===== config.mk =====
export PLATFORM = ihp-sg13g2
export DESIGN_NAME = scan_sequencer
export DESIGN_NICKNAME = d
export VERILOG_FILES = /design/src/rtl/scan_sequencer.sv
export SDC_FILE = /design/constraint.sdc
export NUM_CORES = 1
export LEC_CHECK = 0
export BUFFER_PORTS_ARGS = -buffer_cell sg13g2_buf_4
export CAP_MARGIN = 20
export CELL_PAD_IN_SITES_DETAIL_PLACEMENT = 1
export CELL_PAD_IN_SITES_GLOBAL_PLACEMENT = 1
export CORE_UTILIZATION = 27
export CTS_CLUSTER_SIZE = 4
export DETAILED_ROUTE_END_ITERATION = 8
export MAX_ROUTING_LAYER = Metal4
export PLACE_DENSITY = 0.64
export REMOVE_ABC_BUFFERS = 1
export SYNTH_ARGS = -nofsm -noshare
export SYNTH_HDL_FRONTEND = slang
export SYNTH_SLANG_ARGS = --single-unit

===== constraint.sdc =====
create_clock -name clk -period 1.7 [get_ports clk]
set_input_delay 0.34 -clock clk [delete_from_list [all_inputs] [get_ports clk]]
set_output_delay 0.34 -clock clk [all_outputs]
set_load 0.01 [all_outputs]

===== src/rtl/scan_sequencer.sv =====
// Channel scan sequencer driving a 3-to-8 decoder's select/enable.
// Define SCAN_GAP_EN to insert one ena=0 GAP cycle between consecutive channels.
module scan_sequencer #(
  parameter int DWELL_W = 8
) (
  input  logic               clk,
  input  logic               rst,
  input  logic               start,
  input  logic               stop,
  input  logic               cont,
  input  logic [DWELL_W-1:0] dwell,
  input  logic [7:0]         mask,
  output logic [2:0]         sel,
  output logic               ena,
  output logic               busy,
  output logic               wrap,
  output logic               done,
  output logic [1:0]         dbg_state
);

`ifdef SCAN_GAP_EN
  typedef enum logic [1:0] {S_IDLE = 2'd0, S_RUN = 2'd1, S_GAP = 2'd2} state_t;
  logic [2:0] nxt_q;
`else
  typedef enum logic [1:0] {S_IDLE = 2'd0, S_RUN = 2'd1} state_t;
`endif

  state_t             state_q;
  logic [2:0]         sel_q;
  logic               ena_q, busy_q, wrap_q, done_q, cont_q;
  logic [DWELL_W-1:0] cnt_q;

  logic               low_any, up_any;
  logic [2:0]         low_idx, up_idx;
  logic [DWELL_W-1:0] dwell_ld;

  // Lowest enabled channel overall, and lowest enabled channel strictly above sel.
  always_comb begin
    low_any = |mask;
    low_idx = 3'd0;
    up_any  = 1'b0;
    up_idx  = 3'd0;
    for (int i = 7; i >= 0; i--) begin
      if (mask[i]) low_idx = 3'(i);
      if (mask[i] && (i > int'(sel_q))) begin
        up_any = 1'b1;
        up_idx = 3'(i);
      end
    end
  end

  assign dwell_ld = (dwell == '0) ? '0 : dwell - DWELL_W'(1);

  always_ff @(posedge clk) begin
    if (rst) begin
      state_q <= S_IDLE;
      sel_q   <= 3'd0;
      ena_q   <= 1'b0;
      busy_q  <= 1'b0;
      wrap_q  <= 1'b0;
      done_q  <= 1'b0;
      cont_q  <= 1'b0;
      cnt_q   <= '0;
`ifdef SCAN_GAP_EN
      nxt_q   <= 3'd0;
`endif
    end else begin
      wrap_q <= 1'b0;
      done_q <= 1'b0;
      case (state_q)
        S_IDLE: begin
          if (start && !stop && low_any) begin
            state_q <= S_RUN;
            sel_q   <= low_idx;
            ena_q   <= 1'b1;
            busy_q  <= 1'b1;
            cnt_q   <= dwell_ld;
            cont_q  <= cont;
          end
        end
        S_RUN: begin
          if (stop || (cnt_q == '0 && !low_any)) begin
            state_q <= S_IDLE;
            sel_q   <= 3'd0;
            ena_q   <= 1'b0;
            busy_q  <= 1'b0;
            cnt_q   <= '0;
          end else if (cnt_q != '0) begin
            cnt_q <= cnt_q - DWELL_W'(1);
          end else if (!up_any && !cont_q) begin
            state_q <= S_IDLE;
            sel_q   <= 3'd0;
            ena_q   <= 1'b0;
            busy_q  <= 1'b0;
            done_q  <= 1'b1;
          end else begin
`ifdef SCAN_GAP_EN
            // Break-before-make: drop ena with the old sel, wrap pulses here.
            state_q <= S_GAP;
            ena_q   <= 1'b0;
            nxt_q   <= up_any ? up_idx : low_idx;
            wrap_q  <= !up_any;
`else
            sel_q  <= up_any ? up_idx : low_idx;
            cnt_q  <= dwell_ld;
            wrap_q <= !up_any;
`endif
          end
        end
`ifdef SCAN_GAP_EN
        S_GAP: begin
          if (stop) begin
            state_q <= S_IDLE;
            sel_q   <= 3'd0;
            busy_q  <= 1'b0;
            cnt_q   <= '0;
          end else begin
            state_q <= S_RUN;
            sel_q   <= nxt_q;
            ena_q   <= 1'b1;
            cnt_q   <= dwell_ld;
          end
        end
`endif
        default: state_q <= S_IDLE;
      endcase
    end
  end

  assign sel       = sel_q;
  assign ena       = ena_q;
  assign busy      = busy_q;
  assign wrap      = wrap_q;
  assign done      = done_q;
  assign dbg_state = state_q;

endmodule


Yosys cells after proc, flatten, opt, wreduce, memory -nomap -nowiden
Cells that the tools add are included.
{"block": "classes", "add_sub_neg": 2, "magnitude_cmp": 7, "bitwise": 1, "n_reduce_logical": 29, "muxes": 45, "eq_ne": 5}
{"operator": "2-to-1 mux 3 bit", "n": 20}
{"operator": "2-to-1 mux 8 bit", "n": 5}
{"operator": "zero test 8 bit", "n": 2}
{"operator": "one-hot mux 8 bit (2 select lines)", "n": 1}
{"operator": "subtractor 8 x 1 -> 8 bit, second input constant", "n": 2}
{"operator": "> comparator 3 bit, first input constant", "n": 4}
{"operator": "2-to-1 mux 1 bit", "n": 12}
{"operator": "logical AND 1 bit", "n": 11}
{"operator": "AND reduction 3 bit", "n": 3}
{"operator": "2-to-1 mux 2 bit", "n": 4}
{"operator": "nonzero test 8 bit", "n": 1}
{"operator": "OR reduction 8 bit", "n": 1}
{"operator": "> comparator 2 x 3 -> 1 bit, first input constant", "n": 2}
{"operator": "inequality test 3 bit, second input constant", "n": 2}
{"operator": "one-hot mux 3 bit (2 select lines)", "n": 1}
{"operator": "OR reduction 5 bit", "n": 1}
{"operator": "zero test 1 bit", "n": 4}
{"operator": "inequality test 4 bit, second input constant", "n": 1}
{"operator": "one-hot mux 2 bit (2 select lines)", "n": 1}
{"operator": "AND reduction 4 bit", "n": 1}
{"operator": "OR reduction 4 bit", "n": 1}
{"operator": "> comparator 1 x 3 -> 1 bit, first input constant", "n": 1}
{"operator": "equality test 2 x 1 -> 1 bit, second input constant", "n": 1}
{"operator": "zero test 2 bit", "n": 1}
{"operator": "other kinds (6)", "n": 6}
{"block": "word_totals", "reg_bits": 17, "output_inout_bits": 9, "wordCells": 96}

Depth between registers and ports, before layout
{"block": "depth", "word_depth": 15, "ltp_mapped": 7}

Worst setup path before layout
Ideal clock, no wire load.
{"block": "synth_path", "path_kind": "input to register", "startpoint": "input port dwell[0]", "endpoint": "register cnt_q[6]", "path_slack_ps": 433, "arrival_ps": 1145, "cell_stages": 7, "n_path_buf": 1, "setup_ps": 123, "cell_sequence": "or4_1 buf_1 nor3_1 mux2_1 a22oi_1 or2_1 a21oi_1"}
{"block": "synth_between", "elab_chain_cells": 6, "word_cells_on_any_way": 8, "cone_classes": "add/sub: 1; mux: 6; reduce/logical: 1"}
{"element": "from (decl)", "line_no": "11", "rtl": "input logic [DWELL_W-1:0] dwell,"}
{"element": "subtractor 8 x 1 -> 8 bit or zero test 8 bit (tied branches)", "line_no": "52", "rtl": "assign dwell_ld = (dwell == '0) ? '0 : dwell - DWELL_W'(1);"}
{"element": "2-to-1 mux 8 bit *", "line_no": "52"}
{"element": "2-to-1 mux 8 bit", "line_no": "90", "rtl": "end else if (!up_any && !cont_q) begin"}
{"element": "2-to-1 mux 8 bit", "line_no": "88", "rtl": "end else if (cnt_q != '0) begin"}
{"element": "2-to-1 mux 8 bit", "line_no": "82", "rtl": "if (stop || (cnt_q == '0 && !low_any)) begin"}
{"element": "one-hot mux 8 bit (2 select lines) *", "line_no": "70", "rtl": "case (state_q)"}
{"element": "to (signal assigned)", "line_no": "77", "rtl": "cnt_q <= dwell_ld;"}
{"element": "to (signal assigned)", "line_no": "89", "rtl": "cnt_q <= cnt_q - DWELL_W'(1);"}
{"element": "to (signal assigned)", "line_no": "105", "rtl": "cnt_q <= dwell_ld;"}
{"element": "to (decl)", "line_no": "31", "rtl": "logic [DWELL_W-1:0] cnt_q;"}
Every way passes the cells marked *; elsewhere a longest branch is shown, timed or not. The select of a mux whose other input is x is not followed.
A chain may end at the register's enable or synchronous reset.

Worst setup path in the final report
{"block": "layout_path", "startpoint": "register sel_q[1], in the netlist sel[1]", "endpoint": "register sel_q[1], in the netlist sel[1]"}
{"block": "layout_between", "elab_chain_cells": 15, "word_cells_on_any_way": 35, "cone_classes": "order compare: 7; mux: 19; reduce/logical: 9"}
{"element": "from (decl)", "line_no": "29", "rtl": "logic [2:0] sel_q;"}
{"element": "from (signal assigned)", "line_no": "74", "rtl": "sel_q <= low_idx;"}
{"element": "from (signal assigned)", "line_no": "104", "rtl": "sel_q <= up_any ? up_idx : low_idx;"}
{"element": "> comparator 3 bit", "line_no": "45", "rtl": "if (mask[i] && (i > int'(sel_q))) begin"}
{"element": "logical AND 1 bit", "line_no": "45"}
{"element": "2-to-1 mux 1 bit (7 in a row)", "line_no": "45"}
{"element": "zero test 1 bit", "line_no": "90"}
{"element": "logical AND 1 bit", "line_no": "90"}
{"element": "2-to-1 mux 3 bit *", "line_no": "90"}
{"element": "2-to-1 mux 3 bit *", "line_no": "88"}
{"element": "2-to-1 mux 3 bit *", "line_no": "82"}
{"element": "one-hot mux 3 bit (2 select lines) *", "line_no": "70"}
Marked as above.

==> flow_summary.toml <==
[floorplanning]
start_util_pct = 27.8
coreArea_um2 = 9070
nWellTaps = 0
pin_count = 30
rows = 25
die_width_um = 132
die_area_um2 = 17300
fp.dieH_um = 132

[placed_design]
place_congestion = 0.609
dp.final_hpwl_mm = 5.08
dp.cells = 236
portBuffers = 28
post_dp_cell_area_um2 = 2990
pre_cts_ws_ns = 0.122

[global_route]
overflow = 0
grt_pass1_vias = 1629
antenna_found_initial = 0
grt_max_degree = 9
grt_usage_pct = 7.16
grt_pass1_wl_mm = 9.97

[clock_network]
hold_buffers = 0
cts_buffer_depth = 2
clock_latency_ns = 0.19
numCtsBuffers = 5
cts_sinks = 15
cts_tree = "built"
htreeDepth = 2
clk_pin_slew_ns = 0.04
cts_setup_buffers = 0
postCtsResizedCells = 0
root_buffer = "buf_4"

[critical_path]
cp_num_buf_inv = 1
start_kind = "flip-flop"
worstSetupStartpoint = "sel[1]"
cp-end-kind = "flip-flop"
crit_path_frequent_cell = "a221oi_1"
r2r_setup_slack_ns = 0.15
path_cells = "inv_1 > a221oi_1 > nand3b_1 > o21ai_1 > nand4_1 > a221oi_1"
reg2reg_from = "sel[1]"
slowest_stage = "a221oi_1"
path_max_fanout = 8
crit_family = "compound AO/OA/AOI/OAI gates"
cp.required_ns = 1.74
critPathKind = "reg2reg"
slowest_delay_ns = 0.28
cp_data_arrival_time_ns = 1.59

[power]
ir_drop_v = 0.00179
power_w = 0.000960
p_leak_nw = 362
power.density_nw_per_um2 = 312

[yosys]
synth.top_cell.area_share_pct = 29.1
yosysSeqAreaShare_pct = 29.1
ys_types = 34
syn-instance-count = 197
yosysMostFrequentCell = "a21oi_1"
synthFlopType = "dfrbpq_1"
avgSynthCellArea_um2 = 12.8
synth_top_area_cell = "dfrbpq_1"
synth.ff_latch_count = 15
netlist_area_um2 = 2520
netlist_top_cells_count = "a21oi_1, nor2_1, o21ai_1"
yosys_warnings = 1
synth.area.top_cells = "dfrbpq_1, a21oi_1, o21ai_1"

[route]
drt-pass1-iter-count = 4
route.detailed.drc = 0
post_drt_wl_per_cell_um = 25.5
dr_total_vias = 1501
antenna_left = 0
wirelength_mm = 6.18
initialDrtViolationCount = 67
vias_per_cell = 6.20

[run]
cap_violations = 0

[timing]
finalCritPeriodShare_pct = 91.2
worst_pin_slew_ns = 0.269
clock_skew_ns = 0.0109
slew_headroom_pct = 89.3
maxSlewViolCount = 0
finalWorstSetupSlack_ns = 0.150
drv_fanout = 0
hold_violations = 0
setup_tns_ns = 0
min_period_ns = 1.55
setup_viol = 0
fmax_mhz = 645
grt_setup_unrepaired = "no"

[finish]
num_antenna_cells = 0
finalNonFillerCells = 242
nets = 264
final_layout_size_suffix_gt1_share_pct = 18.2
area_growth_pct = 21.7
postLayoutCellArea_um2 = 3070

[min_path]
hold_start = "cnt_q[7]"
hp-class = "reg2reg"

[outcome]
status = "complete, no violations"
logic make-up after synthesis:
| family | synth area share [%] |
|---|---|
| AND/OR/NAND/NOR | 38.0 |
| AO/OA/AOI/OAI | 21.9 |
| buffers and inverters | 5.18 |
| flip-flops | 29.1 |
| XOR/XNOR | 2.30 |
| multiplexers | 2.95 |
| other | 0.575 |
routing by layer:
| layer | GRT usage, % | vias up | wire, µm |
|---|---|---|---|
| Metal5 | - | - | 0 |
| Metal4 | 0 | 0 | 102 |
| Metal3 | 8.84 | 16 | 2970 |
| Metal2 | 12.1 | 693 | 3110 |
| Metal1 | - | 792 | - |
layout by cell type (no fill, tap or decap), drive strengths merged, types with 5 or more instances in the layout:
cell type	n
tiehi	15
nor2b	7
dfrbpq	15
nand2	15
nand2b	11
a221oi	5
nand3	9
o21ai	18
buf	39
nor4	6
nor2	20
a21oi	24
inv	10
nor3	16
worst paths after layout:
kind              depth (start not counted)  endpoint
setup / recovery                          6    sel[1]
setup reg to reg                          6    sel[1]
hold / removal                            2  cnt_q[7]
hold reg to reg                           2  cnt_q[7]
power breakdown:
group | switching (W) | internal (W)
clock | 0.0000889 | 0.000109
combinational | 0.000132 | 0.000101
sequential | 0.0000215 | 0.000506
total | 0.000242 | 0.000717
final cells by class:
type / count / area [µm²]
Sequential cell: 15 / 735
Timing Repair Buffer: 34 / 450
Fill cell: 705 / 6000
Multi-Input combinational cell: 162 / 1640
Clock buffer: 5 / 72.6
Clock inverter: 1 / 5.44
Tie cell: 16 / 116
Inverter: 9 / 49.0
through the flow:
step | hold slack [ns] | util [%]
3_5_place_dp | 0.328 | 33.0
2_1_floorplan | 0.287 | -
3_3_place_gp | 0.320 | 33.0
6_report | 0.339 | 33.9
4_1_cts | 0.335 | 33.9
5_1_grt | 0.331 | 33.9
state kept, by name (all words and copies together) (netlist names):
name    cells
busy        1
cnt_q       8
cont_q      1
done        1
sel         3
wrap        1
worst min-delay path: cells and delay by family, from the launching register on:
family | cells | cell delay (ns)
AOI/OAI and AO/OA | 2 | 0.11
DFF | 1 | 0.19
Note: power is estimated with default switching activity, not from simulation.
